$ cat config.mk
export PLATFORM = ihp-sg13g2
export DESIGN_NAME = uart_cmd_handler_flat
export DESIGN_NICKNAME = d
export VERILOG_FILES = /design/src/rtl/uart_cmd_handler_pkg.sv /design/src/rtl/uart_cmd_handler_if.sv /design/src/rtl/uart_cmd_handler_reply.sv /design/src/rtl/uart_cmd_handler.sv /design/src/flat_wrapper.sv
export SDC_FILE = /design/constraint.sdc
export NUM_CORES = 1
export LEC_CHECK = 0
export ABC_CLOCK_PERIOD_IN_PS = 3570
export BUFFER_PORTS_ARGS = -buffer_cell sg13g2_buf_2
export CAP_MARGIN = 20
export CORE_MARGIN = 35
export CORE_UTILIZATION = 40
export CTS_CLUSTER_DIAMETER = 120
export DETAILED_ROUTE_END_ITERATION = 10
export PLACE_DENSITY_LB_ADDON = 0.1
export SKIP_LAST_GASP = 1
export SYNTH_ARGS = -nofsm -noshare
export SYNTH_HDL_FRONTEND = slang
export SYNTH_SLANG_ARGS = --single-unit
export TNS_END_PERCENT = 1
$ cat constraint.sdc
create_clock -name clk -period 3.57 [get_ports clk]
set_clock_uncertainty 0.1 [all_clocks]
set_input_delay 0.357 -clock clk [delete_from_list [all_inputs] [get_ports clk]]
set_output_delay 0.357 -clock clk [all_outputs]
set_load 0.03 [all_outputs]
$ cat src/rtl/uart_cmd_handler_pkg.sv
// rtl/uart_cmd_handler_pkg.sv - opcodes, reply codes, register indices and state encodings
package uart_cmd_handler_pkg;

  localparam logic [7:0] CMD_DELAY   = 8'h64;
  localparam logic [7:0] CMD_WIDTH   = 8'h77;
  localparam logic [7:0] CMD_COUNT   = 8'h6E;
  localparam logic [7:0] CMD_SPACING = 8'h73;
  localparam logic [7:0] CMD_ARM     = 8'h67;
  localparam logic [7:0] CMD_READ    = 8'h72;

  localparam logic [7:0] ACK_DEFAULT = 8'h06;
  localparam logic [7:0] NAK_DEFAULT = 8'h15;

  localparam logic [1:0] IDX_DELAY   = 2'd0;
  localparam logic [1:0] IDX_WIDTH   = 2'd1;
  localparam logic [1:0] IDX_COUNT   = 2'd2;
  localparam logic [1:0] IDX_SPACING = 2'd3;

  typedef enum logic [2:0] {
    ST_IDLE, ST_PAYLOAD, ST_INDEX, ST_COMMIT, ST_TX_LOAD, ST_TX_WAIT
  } state_t;

  typedef enum logic [1:0] {
    Q_IDLE, Q_LOAD, Q_SKIP, Q_WAIT
  } q_state_t;

  function automatic int field_bytes(input int w);
    return (w + 7) / 8;
  endfunction

  function automatic int max_int(input int a, input int b);
    return (a > b) ? a : b;
  endfunction

endpackage

$ cat src/rtl/uart_cmd_handler_if.sv
// rtl/uart_cmd_handler_if.sv - byte stream between uart_rx/uart_tx and the command handler
interface uart_cmd_handler_if;
  logic [7:0] rx_data_i;
  logic       rx_valid_i;
  logic [7:0] tx_data_o;
  logic       tx_en_o;
  logic       tx_busy_i;

  modport master (output rx_data_i, rx_valid_i, tx_busy_i, input tx_data_o, tx_en_o);
  modport slave  (input rx_data_i, rx_valid_i, tx_busy_i, output tx_data_o, tx_en_o);
endinterface

$ cat src/rtl/uart_cmd_handler_reply.sv
// rtl/uart_cmd_handler_reply.sv - up to 4-byte reply buffer sent LSB first through uart_tx
module uart_reply_queue
  import uart_cmd_handler_pkg::*;
(
  input  logic        clk,
  input  logic        rst,
  input  logic        push,
  input  logic [31:0] push_data,
  input  logic [2:0]  push_cnt,
  input  logic        tx_busy,
  output logic [7:0]  tx_data,
  output logic        tx_en,
  output logic        wait_done,
  output logic        more
);
  q_state_t    state, state_nxt;
  logic [31:0] buf_q;
  logic [2:0]  cnt_q;

  always_ff @(posedge clk or posedge rst) begin
    if (rst) begin
      state <= Q_IDLE;
      buf_q <= '0;
      cnt_q <= '0;
    end else begin
      state <= state_nxt;
      if (push && state == Q_IDLE) begin
        buf_q <= push_data;
        cnt_q <= push_cnt;
      end else if (tx_en) begin
        buf_q <= {8'h00, buf_q[31:8]};
        cnt_q <= cnt_q - 3'd1;
      end
    end
  end

  // Q_SKIP covers the cycle before uart_tx raises busy in response to tx_en
  always_comb begin
    state_nxt = state;
    tx_en     = 1'b0;
    tx_data   = 8'h00;
    wait_done = 1'b0;
    case (state)
      Q_IDLE: if (push) state_nxt = Q_LOAD;
      Q_LOAD: begin
        if (!tx_busy) begin
          tx_en     = 1'b1;
          tx_data   = buf_q[7:0];
          state_nxt = Q_SKIP;
        end
      end
      Q_SKIP: state_nxt = Q_WAIT;
      Q_WAIT: begin
        if (!tx_busy) begin
          wait_done = 1'b1;
          state_nxt = (cnt_q != 3'd0) ? Q_LOAD : Q_IDLE;
        end
      end
      default: state_nxt = Q_IDLE;
    endcase
  end

  assign more = (cnt_q != 3'd0);

endmodule

$ cat src/rtl/uart_cmd_handler.sv
// rtl/uart_cmd_handler.sv - binary command parser updating glitch timing registers with ACK/NAK replies
module uart_cmd_handler
  import uart_cmd_handler_pkg::*;
#(
  parameter int         DELAY_W        = 16,
  parameter int         WIDTH_W        = 8,
  parameter int         COUNT_W        = 8,
  parameter int         SPACING_W      = 16,
  parameter int         TIMEOUT_CYCLES = 50000,
  parameter logic [7:0] ACK_BYTE       = ACK_DEFAULT,
  parameter logic [7:0] NAK_BYTE       = NAK_DEFAULT
) (
  input  logic                 clk,
  input  logic                 rst,
  uart_cmd_handler_if.slave    bus,
  output logic [DELAY_W-1:0]   delay_o,
  output logic [WIDTH_W-1:0]   width_o,
  output logic [COUNT_W-1:0]   num_pulses_o,
  output logic [SPACING_W-1:0] pulse_spacing_o,
  output logic                 pulse_en_o,
  output logic                 cmd_busy_o
);
  localparam int N_DELAY   = field_bytes(DELAY_W);
  localparam int N_WIDTH   = field_bytes(WIDTH_W);
  localparam int N_COUNT   = field_bytes(COUNT_W);
  localparam int N_SPACING = field_bytes(SPACING_W);
  localparam int N_MAX     = max_int(max_int(N_DELAY, N_WIDTH), max_int(N_COUNT, N_SPACING));
  localparam int SH_W      = 8 * N_MAX;
  localparam int TO_W      = $clog2(TIMEOUT_CYCLES + 1);
  localparam logic [TO_W-1:0] TO_LAST = TO_W'(TIMEOUT_CYCLES - 1);

  state_t          state, state_nxt;
  logic [7:0]      cmd_q;
  logic [SH_W-1:0] shadow_q;
  logic [2:0]      bcnt_q;
  logic [TO_W-1:0] tcnt_q;
  logic            timeout;
  logic [2:0]      n_sel;
  logic [31:0]     read_val;
  logic [2:0]      read_cnt;
  logic            push;
  logic [31:0]     push_data;
  logic [2:0]      push_cnt;
  logic            q_wait_done;
  logic            q_more;

  always_ff @(posedge clk or posedge rst) begin
    if (rst) begin
      state           <= ST_IDLE;
      cmd_q           <= '0;
      shadow_q        <= '0;
      bcnt_q          <= '0;
      tcnt_q          <= '0;
      delay_o         <= '0;
      width_o         <= '0;
      num_pulses_o    <= '0;
      pulse_spacing_o <= '0;
    end else begin
      state <= state_nxt;
      if (state == ST_IDLE && bus.rx_valid_i) begin
        cmd_q    <= bus.rx_data_i;
        shadow_q <= '0;
        bcnt_q   <= '0;
      end else if (state == ST_PAYLOAD && bus.rx_valid_i) begin
        shadow_q <= shadow_q | (SH_W'(bus.rx_data_i) << {bcnt_q, 3'b000});
        bcnt_q   <= bcnt_q + 3'd1;
      end
      if ((state == ST_PAYLOAD || state == ST_INDEX) && !bus.rx_valid_i && !timeout)
        tcnt_q <= tcnt_q + TO_W'(1);
      else
        tcnt_q <= '0;
      // Only the addressed register moves; shadow bits above its width are dropped
      if (state == ST_COMMIT) begin
        case (cmd_q)
          CMD_DELAY:   delay_o         <= shadow_q[DELAY_W-1:0];
          CMD_WIDTH:   width_o         <= shadow_q[WIDTH_W-1:0];
          CMD_COUNT:   num_pulses_o    <= shadow_q[COUNT_W-1:0];
          CMD_SPACING: pulse_spacing_o <= shadow_q[SPACING_W-1:0];
          default: ;
        endcase
      end
    end
  end

  always_comb begin
    n_sel = 3'(N_DELAY);
    case (cmd_q)
      CMD_WIDTH:   n_sel = 3'(N_WIDTH);
      CMD_COUNT:   n_sel = 3'(N_COUNT);
      CMD_SPACING: n_sel = 3'(N_SPACING);
      default: ;
    endcase
    read_val = 32'(delay_o);
    read_cnt = 3'(N_DELAY);
    case (bus.rx_data_i[1:0])
      IDX_WIDTH:   begin read_val = 32'(width_o);         read_cnt = 3'(N_WIDTH);   end
      IDX_COUNT:   begin read_val = 32'(num_pulses_o);    read_cnt = 3'(N_COUNT);   end
      IDX_SPACING: begin read_val = 32'(pulse_spacing_o); read_cnt = 3'(N_SPACING); end
      default: ;
    endcase
  end

  always_comb begin
    state_nxt = state;
    push      = 1'b0;
    push_data = {24'h0, ACK_BYTE};
    push_cnt  = 3'd1;
    timeout   = (state == ST_PAYLOAD || state == ST_INDEX) && !bus.rx_valid_i && (tcnt_q == TO_LAST);
    case (state)
      ST_IDLE: begin
        if (bus.rx_valid_i) begin
          case (bus.rx_data_i)
            CMD_DELAY, CMD_WIDTH, CMD_COUNT, CMD_SPACING: state_nxt = ST_PAYLOAD;
            CMD_ARM:  state_nxt = ST_COMMIT;
            CMD_READ: state_nxt = ST_INDEX;
            default: begin
              push      = 1'b1;
              push_data = {24'h0, NAK_BYTE};
              state_nxt = ST_TX_LOAD;
            end
          endcase
        end
      end
      ST_PAYLOAD: begin
        if (timeout) begin
          push      = 1'b1;
          push_data = {24'h0, NAK_BYTE};
          state_nxt = ST_TX_LOAD;
        end else if (bus.rx_valid_i && (bcnt_q + 3'd1 == n_sel)) begin
          state_nxt = ST_COMMIT;
        end
      end
      ST_INDEX: begin
        if (timeout || (bus.rx_valid_i && bus.rx_data_i > 8'd3)) begin
          push      = 1'b1;
          push_data = {24'h0, NAK_BYTE};
          state_nxt = ST_TX_LOAD;
        end else if (bus.rx_valid_i) begin
          push      = 1'b1;
          push_data = read_val;
          push_cnt  = read_cnt;
          state_nxt = ST_TX_LOAD;
        end
      end
      ST_COMMIT: begin
        push      = 1'b1;
        state_nxt = ST_TX_LOAD;
      end
      ST_TX_LOAD: if (bus.tx_en_o) state_nxt = ST_TX_WAIT;
      ST_TX_WAIT: if (q_wait_done) state_nxt = q_more ? ST_TX_LOAD : ST_IDLE;
      default: state_nxt = ST_IDLE;
    endcase
  end

  assign pulse_en_o = (state == ST_COMMIT) && (cmd_q == CMD_ARM);
  assign cmd_busy_o = (state != ST_IDLE);

  uart_reply_queue u_reply (
    .clk       (clk),
    .rst       (rst),
    .push      (push),
    .push_data (push_data),
    .push_cnt  (push_cnt),
    .tx_busy   (bus.tx_busy_i),
    .tx_data   (bus.tx_data_o),
    .tx_en     (bus.tx_en_o),
    .wait_done (q_wait_done),
    .more      (q_more)
  );

endmodule

$ cat src/flat_wrapper.sv
// flat-port wrapper written by rule: the top's interface ports become plain ports
module uart_cmd_handler_flat import uart_cmd_handler_pkg::*;
#(
  parameter int         DELAY_W        = 16,
  parameter int         WIDTH_W        = 8,
  parameter int         COUNT_W        = 8,
  parameter int         SPACING_W      = 16,
  parameter int         TIMEOUT_CYCLES = 50000,
  parameter logic [7:0] ACK_BYTE       = ACK_DEFAULT,
  parameter logic [7:0] NAK_BYTE       = NAK_DEFAULT
)
  (clk, rst, delay_o, width_o, num_pulses_o, pulse_spacing_o, pulse_en_o, cmd_busy_o, bus_rx_data_i, bus_rx_valid_i, bus_tx_busy_i, bus_tx_data_o, bus_tx_en_o);
  uart_cmd_handler_if bus_i ();
  input  logic clk;
  input  logic rst;
  output logic [DELAY_W-1:0] delay_o;
  output logic [WIDTH_W-1:0] width_o;
  output logic [COUNT_W-1:0] num_pulses_o;
  output logic [SPACING_W-1:0] pulse_spacing_o;
  output logic pulse_en_o;
  output logic cmd_busy_o;
  input wire logic [$bits(bus_i.rx_data_i)-1:0] bus_rx_data_i;
  input wire logic [$bits(bus_i.rx_valid_i)-1:0] bus_rx_valid_i;
  input wire logic [$bits(bus_i.tx_busy_i)-1:0] bus_tx_busy_i;
  output wire logic [$bits(bus_i.tx_data_o)-1:0] bus_tx_data_o;
  output wire logic [$bits(bus_i.tx_en_o)-1:0] bus_tx_en_o;
  assign bus_i.rx_data_i = bus_rx_data_i;
  assign bus_i.rx_valid_i = bus_rx_valid_i;
  assign bus_i.tx_busy_i = bus_tx_busy_i;
  assign bus_tx_data_o = bus_i.tx_data_o;
  assign bus_tx_en_o = bus_i.tx_en_o;
  uart_cmd_handler #(.DELAY_W(DELAY_W), .WIDTH_W(WIDTH_W), .COUNT_W(COUNT_W), .SPACING_W(SPACING_W), .TIMEOUT_CYCLES(TIMEOUT_CYCLES), .ACK_BYTE(ACK_BYTE), .NAK_BYTE(NAK_BYTE)) u_core (.clk(clk), .rst(rst), .bus(bus_i), .delay_o(delay_o), .width_o(width_o), .num_pulses_o(num_pulses_o), .pulse_spacing_o(pulse_spacing_o), .pulse_en_o(pulse_en_o), .cmd_busy_o(cmd_busy_o));
endmodule
==> results of run 1 <==
-- metal layers --
layer   routed length [microns]  track usage (%)  vias up
Metal5                        0                0        -
Metal4                      199                0        0
Metal3                     9480             8.98       36
Metal2                    11300             13.1     1843
Metal1                        -                -     2084
-- power by group --
part	switching [mW]	total [mW]	internal, mW
logic	0.148	0.281	0.133
registers	0.0928	2.02	1.93
clock network	0.525	1.86	1.34
-- synthesized netlist by cell type --
cell type / number / area (sq um)
or4_1: 1 / 14.5
nor3_1: 9 / 81.6
nor4_2: 1 / 21.8
and3_1: 5 / 63.5
nor3_2: 1 / 16.3
or2_2: 1 / 10.9
nand2_1: 16 / 116
and4_1: 1 / 14.5
nor2_2: 1 / 10.9
nor2_1: 63 / 457
nand2b_1: 8 / 72.6
or3_1: 2 / 25.4
buf_2: 15 / 136
a21oi_1: 28 / 254
a21o_1: 13 / 165
nand4_1: 8 / 87.1
and2_1: 27 / 245
mux2_2: 4 / 79.8
a22oi_1: 11 / 119
o21ai_1: 12 / 109
a221oi_1: 2 / 29.0
mux4_1: 8 / 305
buf_1: 17 / 123
nand3_1: 8 / 72.6
nor4_1: 4 / 43.5
buf_4: 2 / 29.0
nand3b_1: 2 / 25.4
dfrbpq_1: 115 / 5630
nor2b_1: 9 / 81.6
mux2_1: 61 / 1110
or2_1: 3 / 27.2
xor2_1: 12 / 174
inv_1: 8 / 43.5
xnor2_1: 13 / 189
buf_16: 1 / 45.4
buf_8: 3 / 70.8
-- critical path: cells and delay by family, from the launching register on --
kind / cells / cell delay, ns
flip-flops: 1 / 0.24
AND/OR/NAND/NOR: 3 / 0.45
buffers and inverters: 4 / 0.62
-- final cells by class --
class | count | share of cell area, %
clock buffers | 49 | 12.3
inverters | 8 | 0.356
multi-input cells | 334 | 32.9
repair buffers | 114 | 7.81
clock inverters | 13 | 0.579
flip-flops and latches | 115 | 46.1
-- worst paths after layout --
path	to	slack (ns)	cells past startpoint
worst max-delay path	bus_tx_data_o[6]	1.44	7
worst min-delay path	u_core.shadow_q[5]	0.12	3
worst max register to register	u_core.u_reply.buf_q[3]	1.69	8
worst min register to register	u_core.shadow_q[8]	0.20	2
max in group asynchronous	u_core.width_o[1]	2.35	5
min in group asynchronous	u_core.u_reply.buf_q[7]	0.29	2
-- cells by family after synthesis --
family,after synthesis,share of synthesized area [%]
compound gates,66,6.70
xor+xnor,25,3.59
buf+inv,46,4.44
flops,115,55.8
mux,73,14.8
simple gates,170,14.7
-- flip-flops by register name, summed over array words and instances (netlist names) --
signal                  count
u_core.delay_o             16
u_core.pulse_spacing_o     16
u_core.shadow_q            16
u_core.tcnt_q              16
u_core.u_reply.buf_q       16
u_core.cmd_q                8
u_core.num_pulses_o         8
u_core.width_o              8
u_core.bcnt_q               3
u_core.state                3
u_core.u_reply.cnt_q        3
u_core.u_reply.state        2
==> metrics.md, run 1 <==
| Metric | Value |
|---|---|
| Outcome | `finished, violations left` |
| Failing checks | `max-fanout violations` |
| RSZ-0062 raised after global routing | `false` |
| Syn Area/Cell | `20.4 sq um` |
| Fmax | `0.470 GHz` |
| Ant. Diodes | `0` |
| Post-DP HPWL | `15.9 mm` |
| WL/cell | `33.2 microns` |
| RR Startpoint | `u_core.tcnt_q[0]` |
| Synthesized cell area | `10100 sq um` |
| Hold_buf cts | `0` |
| Number of global-route vias before repair | `4304` |
| TAP cells | `0` |
| Width of the chip | `229 microns` |
| Cell Area, Placed | `10700 sq um` |
| Initial Util | `41.1%` |
| Post-cts gate resize count | `0` |
| Seq cells post-synth | `115` |
| Critical path startpoint category | `flop` |
| Final #Nets | `634` |
| Drt drc | `0` |
| Commonest non-fill, non-tap cell in the layout | `dfrbpq_1` |
| Leak | `856 nW` |
| Yosys cell types | `36` |
| Clk Latency, worst-skew pair | `0.37 ns` |
| Worst endpoint required time | `3.11 ns` |
| Seq/Total Area, Yosys | `55.8%` |
| Final instance area | `12200 sq um` |
| Placed Cells | `571` |
| Non-Filler Instances | `633` |
| Cell Pwr Density | `341 nW/um^2` |
| Crit-path cells | `nand2b_1, or2_1, inv_1, buf_1, buf_1, and2_1, buf_2` |
| Area of the multi-input gates | `4020 sq um` |
| H-tree depth | `5` |
| Synth Net Count | `507` |
| Final core utilization | `49.8%` |
| Setup crit start | `u_core.u_reply.state[0]` |
| Final Max Tran Viols | `0` |
| Core area | `24500 sq um` |
| GRT Total Usage | `5.42%` |
| Slew @ Worst Pin | `0.601 ns` |
| FP Rows | `41` |
| Largest net degree at the start of global routing | `17` |
| Input/output buffers | `70` |
| Initial antenna violation count | `0` |
| Slowest Stage Delay on Critical Path | `0.24 ns` |
| Max-cap violations | `0` |
| Die Span Y | `229 microns` |
| CTS root buf | `buf_8` |
| FF/Latch Area | `5630 sq um` |
| Design Power | `4.16 mW` |
| Setup TNS | `0 ns` |
| Min-delay worst type | `in -> reg` |
| Maximum fanout along the worst path | `8` |
| Worst EP arrival | `1.67 ns` |
| Total Routed Length | `21.0 mm` |
| Critical-path cell with the highest stage delay | `dfrbpq_1` |
| Routability congestion estimate from global placement | `0.520` |
| YS warnings | `1` |
| Most frequent cells in the layout | `dfrbpq_1 (115), buf_2 (70), nor2_1 (63)` |
| I/O Pins | `71` |
| VDD IR max | `0.00882 V` |
| Share of layout cells above drive strength 1 | `20.1%` |
| CTS tree | `done` |
| # clock sinks | `115` |
| Filler cells | `1366` |
| Routed vias | `3963` |
| Tcrit/Tclk final | `59.5%` |
| Most used cell, CP | `buf_1` |
| DP Worst Slack | `1.35 ns` |
| Setup Buffers After CTS | `0` |
| Maximum clock insertion buffer count | `3` |
| Critical path class | `reg -> out` |
| Routed Antenna Nets | `0` |
| Hold Crit Start | `bus_rx_data_i[5]` |
| Total die area | `52400 sq um` |
| Final min period | `2.13 ns` |
| Final hold vios | `0` |
| DRT Pass-1 Iters | `4` |
| First-pass GRT wire length | `31.5 mm` |
| Clock Pin Slew Worst Setup and Hold Paths | `0.02 ns` |
| Via/cell ratio | `6.26` |
| Area grow syn2layout | `21.0%` |
| Initial DRC Count | `182` |
| Fin Hold WS | `0.119 ns` |
| Slew HR | `76.0%` |
| Post-route setup slack | `1.44 ns` |
| Mapped Cells | `495` |
| Endpoints failing setup | `0` |
| Max-fanout violation count | `1` |
| Overflow after GRT | `0` |
| Clock buffers created by TritonCTS | `49` |
| Critical Path Sink Type | `output pin` |
(Power assumes the default switching activity.)
==> run 2: changes to the inputs <==
--- a/config.mk
+++ b/config.mk
@@ -5,7 +5,7 @@
 export SDC_FILE = /design/constraint.sdc
 export NUM_CORES = 1
 export LEC_CHECK = 0
-export ABC_CLOCK_PERIOD_IN_PS = 3570
+export ABC_CLOCK_PERIOD_IN_PS = 2000
 export BUFFER_PORTS_ARGS = -buffer_cell sg13g2_buf_2
 export CAP_MARGIN = 20
 export CORE_MARGIN = 35
==> constraint.sdc (replaced) <==
create_clock -name clk -period 2 [get_ports clk]
set_clock_uncertainty 0.1 [all_clocks]
set_input_delay 0.2 -clock clk [delete_from_list [all_inputs] [get_ports clk]]
set_output_delay 0.2 -clock clk [all_outputs]
set_load 0.03 [all_outputs]
==> run 2 against run 1 <==
Net effect: the run still ends with max-fanout violations unresolved; core utilization grew 0.89 points; power up 79%; setup slack got worse by 1.3 ns; design area is 1.8% higher; combinational power grew 83%; sequential share of layout area is 0.81 points lower; die area unchanged; register-to-register slack worse by 1.4 ns; first-iteration DRC count shrank 7.7%; via count up 2.1%; worst hold slack lost 0.031 ns; non-clock buffer count rose by 14; largest cell class unchanged; largest power group unchanged.
==> metrics.md, run 2 (synthesis results as in run 1) <==
| Metric | Value |
|---|---|
| Outcome | `finished, violations left` |
| Failing checks | `max-fanout violations` |
| Non-Filler Instances | `647` |
| RSZ-0062 raised after global routing | `true` |
| Tcrit/Tclk final | `92.2%` |
| Placed Cells | `577` |
| Critical path class | `in -> out` |
| TAP cells | `0` |
| Max-cap violations | `0` |
| Worst endpoint required time | `1.70 ns` |
| GRT Total Usage | `5.54%` |
| Final #Nets | `648` |
| Final min period | `1.84 ns` |
| Area of the multi-input gates | `4020 sq um` |
| Initial DRC Count | `168` |
| Cell Area, Placed | `10700 sq um` |
| Crit path max-delay family | `buffers and inverters` |
| Commonest non-fill, non-tap cell in the layout | `dfrbpq_1` |
| Comb power frac | `6.9%` |
| # clock sinks | `115` |
| Critical Path Sink Type | `output pin` |
| Fmax | `0.542 GHz` |
| Input/output buffers | `70` |
| Switching Power | `1.36 mW` |
| Share of layout cells above drive strength 1 | `20.4%` |
| First-pass GRT wire length | `32.2 mm` |
| Routability congestion estimate from global placement | `0.526` |
| Endpoints failing setup | `0` |
| Width of the chip | `229 microns` |
| Area grow syn2layout | `23.2%` |
| FF/Latch Area | `5630 sq um` |
| Clk Latency, worst-skew pair | `0.37 ns` |
| Most frequent cells in the layout | `dfrbpq_1 (115), buf_2 (73), nor2_1 (63)` |
| Max-fanout violation count | `1` |
| Slew @ Worst Pin | `0.402 ns` |
| Leak | `847 nW` |
| Clock network power share | `44.7%` |
| Drt drc | `0` |
| Maximum fanout along the worst path | `7` |
| Sequential cell fraction of total power | `48.4%` |
| CTS tree | `done` |
| Most used cell, CP | `buf_2` |
| VDD IR max | `0.0354 V` |
| Setup TNS | `0 ns` |
| Slowest Stage Delay on Critical Path | `0.37 ns` |
| Initial antenna violation count | `0` |
| Fin Hold WS | `0.0883 ns` |
| Design Power | `7.44 mW` |
| Total die area | `52400 sq um` |
| DRT Pass-1 Iters | `5` |
| Cell Pwr Density | `598 nW/um^2` |
| Final instance area | `12400 sq um` |
| Worst EP arrival | `1.54 ns` |
| Critical path startpoint category | `primary input` |
| Bufs and invs on worst path | `5` |
| Final hold vios | `0` |
| Total Routed Length | `21.4 mm` |
| Final Max Tran Viols | `0` |
| Largest net degree at the start of global routing | `17` |
| Maximum clock insertion buffer count | `3` |
| Die Span Y | `229 microns` |
| Clock Pin Slew Worst Setup and Hold Paths | `0.03 ns` |
| Number of global-route vias before repair | `4444` |
| Post-DP HPWL | `16.1 mm` |
| Slew HR | `84.0%` |
| FP Rows | `41` |
| Via/cell ratio | `6.25` |
| Switch share | `18.3%` |
| Routed vias | `4045` |
| Clock buffers created by TritonCTS | `49` |
| Overflow after GRT | `0` |
| Setup Buffers After CTS | `0` |
| Filler cells | `1361` |
| WL/cell | `33.1 microns` |
| Internal Power | `6.07 mW` |
| Min-delay worst type | `in -> reg` |
| Initial Util | `41.1%` |
| Crit-path cells | `dlygate4sd3_1, buf_2, nand2b_1, or2_1, inv_1, buf_1, and2_1, buf_2` |
| Ant. Diodes | `0` |
| I/O Pins | `71` |
| H-tree depth | `5` |
| Critical-path cell with the highest stage delay | `dlygate4sd3_1` |
| Routed Antenna Nets | `0` |
| Core area | `24500 sq um` |
| CTS root buf | `buf_8` |
[run 2: metrics by stage]
step           util [%]  setup slack, ns
2_1_floorplan         -            0.484
3_3_place_gp       43.7            0.227
3_5_place_dp       43.7            0.191
4_1_cts            50.7           0.0951
5_1_grt            50.7         -0.00475
6_report           50.7            0.156
[run 2: worst register-to-register path, stage delays in order, from the launching register on]
cell and delay [ns]:
dfrbpq_1 0.22, and4_1 0.23, nand4_1 0.15, nor2_2 0.15
a221oi_1 0.18, or4_1 0.24, buf_1 0.18, mux2_2 0.18
[run 2: path summary, 6_finish.rpt]
| path | from | to | slack [ns] | cells past startpoint |
|---|---|---|---|---|
| hold / removal | bus_rx_valid_i | u_core.state[1] | 0.09 | 4 |
| min in group asynchronous | rst | u_core.tcnt_q[0] | 0.16 | 3 |
| setup reg to reg | u_core.tcnt_q[0] | u_core.u_reply.buf_q[3] | 0.26 | 7 |
| hold reg to reg | u_core.shadow_q[9] | u_core.shadow_q[9] | 0.21 | 2 |
| setup / recovery | bus_tx_busy_i | bus_tx_data_o[0] | 0.16 | 8 |
| max in group asynchronous | rst | u_core.width_o[1] | 1.25 | 4 |
[run 2: per-layer routing]
metal	vias up	wire length, microns	share of wire, %	track usage (%)
Metal5	-	0	0	0
Metal4	0	408	1.9	0
Metal3	41	9680	45	9.08
Metal2	1893	11300	53	13.5
Metal1	2111	-	-	-
[run 2: area by class of cell]
| class | instances | area share [%] |
|---|---|---|
| clock inverter | 13 | 0.569 |
| clock buffer | 49 | 12.1 |
| inverter | 8 | 0.364 |
| timing repair buffer | 128 | 9.42 |
| multi-input combinational | 334 | 32.3 |
| sequential | 115 | 45.3 |
[run 2: what timing repair did]
item	CTS	global route
gates resized for setup	0	1
endpoints found under the setup margin	0	4
endpoints found under the hold margin	22	0
hold buffers	8	0
[run 2: power by group through the flow]
stage	combinational [mW]	sequential [mW]	clock, mW
after floorplan	0.441	3.55	0
after global placement	0.499	3.62	0
after detailed placement	0.505	3.63	0
after CTS	0.519	3.60	3.35
after global routing	0.575	3.63	3.49
final	0.515	3.60	3.32
==> run 3: changes to the inputs <==
==> constraint.sdc (replaced) <==
create_clock -name clk -period 2 [get_ports clk]
set_clock_uncertainty 0.1 [all_clocks]
set_input_delay 0.4 -clock clk [delete_from_list [all_inputs] [get_ports clk]]
set_output_delay 0.4 -clock clk [all_outputs]
set_load 0.03 [all_outputs]
==> run 3 against run 2 <==
Net effect: the run still ends with max-fanout violations unresolved; critical path type is now reg -> out; power fell by 0.13%; sequential power barely moved; non-clock buffer count fell by 6; cell count fell by 0.93%; critical path depth fell by 2; clock-buffer cell count did not move; setup slack improved by 0.013 ns; wire length fell by 2.1%; design area fell by 1.2%; die area did not move; combinational power fell by 0.8%.
==> metrics.md, run 3 (synthesis results as in run 1) <==
| Metric | Value |
|---|---|
| Outcome | `finished, violations left` |
| Failing checks | `max-fanout violations` |
| Clock Pin Slew Worst Setup and Hold Paths | `0.02 ns` |
| Final min period | `1.83 ns` |
| Cell Area, Placed | `10700 sq um` |
| Critical Path Sink Type | `output pin` |
| Commonest non-fill, non-tap cell in the layout | `dfrbpq_1` |
| Critical path class | `reg -> out` |
| WL/cell | `32.7 microns` |
| Max-fanout violation count | `1` |
| Most frequent cells in the layout | `dfrbpq_1 (115), buf_2 (71), nor2_1 (63)` |
| Final #Nets | `642` |
| H-tree depth | `5` |
| Initial DRC Count | `132` |
| Tcrit/Tclk final | `91.6%` |
| Clock buffers created by TritonCTS | `49` |
| RSZ-0062 raised after global routing | `false` |
| Routed vias | `4017` |
| Share of layout cells above drive strength 1 | `20.4%` |
| Leak | `853 nW` |
| Critical path startpoint category | `flop` |
| DP Worst Slack | `0.155 ns` |
| Slew HR | `81.8%` |
| Final instance area | `12300 sq um` |
| Initial Util | `41.1%` |
| Core area | `24500 sq um` |
| Total Routed Length | `21.0 mm` |
| CTS tree | `done` |
| Initial antenna violation count | `0` |
| Final Max Tran Viols | `0` |
| Drt drc | `0` |
| Die Span Y | `229 microns` |
| Maximum clock insertion buffer count | `3` |
| Setup TNS | `0 ns` |
| Largest net degree at the start of global routing | `17` |
| First-pass GRT wire length | `31.8 mm` |
| Number of global-route vias before repair | `4373` |
| DRT Pass-1 Iters | `4` |
| FP Rows | `41` |
| Overflow after GRT | `0` |
| Routability congestion estimate from global placement | `0.530` |
| Area grow syn2layout | `21.8%` |
| VDD IR max | `0.00671 V` |
| Clk Latency, worst-skew pair | `0.37 ns` |
| Endpoints failing setup | `0` |
| Ant. Diodes | `0` |
| Slew @ Worst Pin | `0.457 ns` |
| I/O Pins | `71` |
| Input/output buffers | `70` |
| Worst endpoint required time | `1.50 ns` |
| Total die area | `52400 sq um` |
| Routed Antenna Nets | `0` |
| Setup Buffers After CTS | `0` |
| Max-cap violations | `0` |
| Final hold vios | `0` |
| Width of the chip | `229 microns` |
| Cell Pwr Density | `604 nW/um^2` |
| # clock sinks | `115` |
| Fmax | `0.546 GHz` |
| Post-DP HPWL | `16.1 mm` |
| Maximum fanout along the worst path | `8` |
| Worst EP arrival | `1.33 ns` |
| Via/cell ratio | `6.27` |
| Hold_buf cts | `0` |
| GRT Total Usage | `5.46%` |
| CTS root buf | `buf_8` |
| TAP cells | `0` |
| Post-cts gate resize count | `0` |
| Min-delay worst type | `in -> reg` |
| Post-route setup slack | `0.169 ns` |
-- run 3: cell count changes in the layout (fill, tap and decap cells not counted) --
cell / delta
buf_1: +3
buf_2: -2
dlygate4sd3_1: -8
buf_4: +2
buf_16: -1
-- run 3: routing by layer --
layer	wire length [microns]	track usage [%]
Metal2	11000	13.1
Metal3	9540	9.11
Metal4	423	0.0498
Metal5	0	0
-- run 3: final cells by class --
cell class | count | area (sq um)
multi-input combinational | 334 | 4020
timing repair buffer | 122 | 1030
clock inverter | 13 | 70.8
sequential | 115 | 5630
clock buffer | 49 | 1500
inverter | 8 | 45.4
fill | 1370 | 12200
-- run 3: through the flow --
| stage | total power, mW | utilization [%] | std cells | hold slack, ns |
|---|---|---|---|---|
| 4_1_cts | 7.47 | 50.1 | 641 | 0.151 |
| 3_5_place_dp | 4.14 | 43.7 | 579 | 0.193 |
| 3_3_place_gp | 4.13 | 43.7 | 579 | 0.183 |
| 6_report | 7.43 | 50.1 | 641 | 0.167 |
| 2_1_floorplan | 3.99 | - | 495 | 0.171 |
| 5_1_grt | 7.67 | 50.1 | 641 | 0.162 |
-- run 3: worst paths after layout --
kind	startpoint	to	slack, ns	cells past startpoint
worst max-delay path	u_core.u_reply.state[0]	bus_tx_data_o[6]	0.17	6
worst min-delay path	bus_rx_data_i[5]	u_core.shadow_q[5]	0.17	3
worst max register to register	u_core.tcnt_q[0]	u_core.u_reply.buf_q[6]	0.35	7
worst min register to register	u_core.shadow_q[8]	u_core.shadow_q[8]	0.20	2
max in group asynchronous	rst	u_core.u_reply.buf_q[7]	1.08	4
min in group asynchronous	rst	u_core.u_reply.buf_q[0]	0.35	3
-- run 3: power breakdown --
part | switching, mW | internal, mW
Sequential | 0.171 | 3.44
Clock | 0.923 | 2.38
Combinational | 0.264 | 0.247
Total | 1.36 | 6.07
-- run 3: worst max-delay path, cell delays in order (launching register included) --
cell	delay, ns
dfrbpq_1	0.23
nand2b_1	0.14
or2_1	0.14
inv_1	0.10
buf_4	0.15
and2_1	0.09
buf_2	0.11
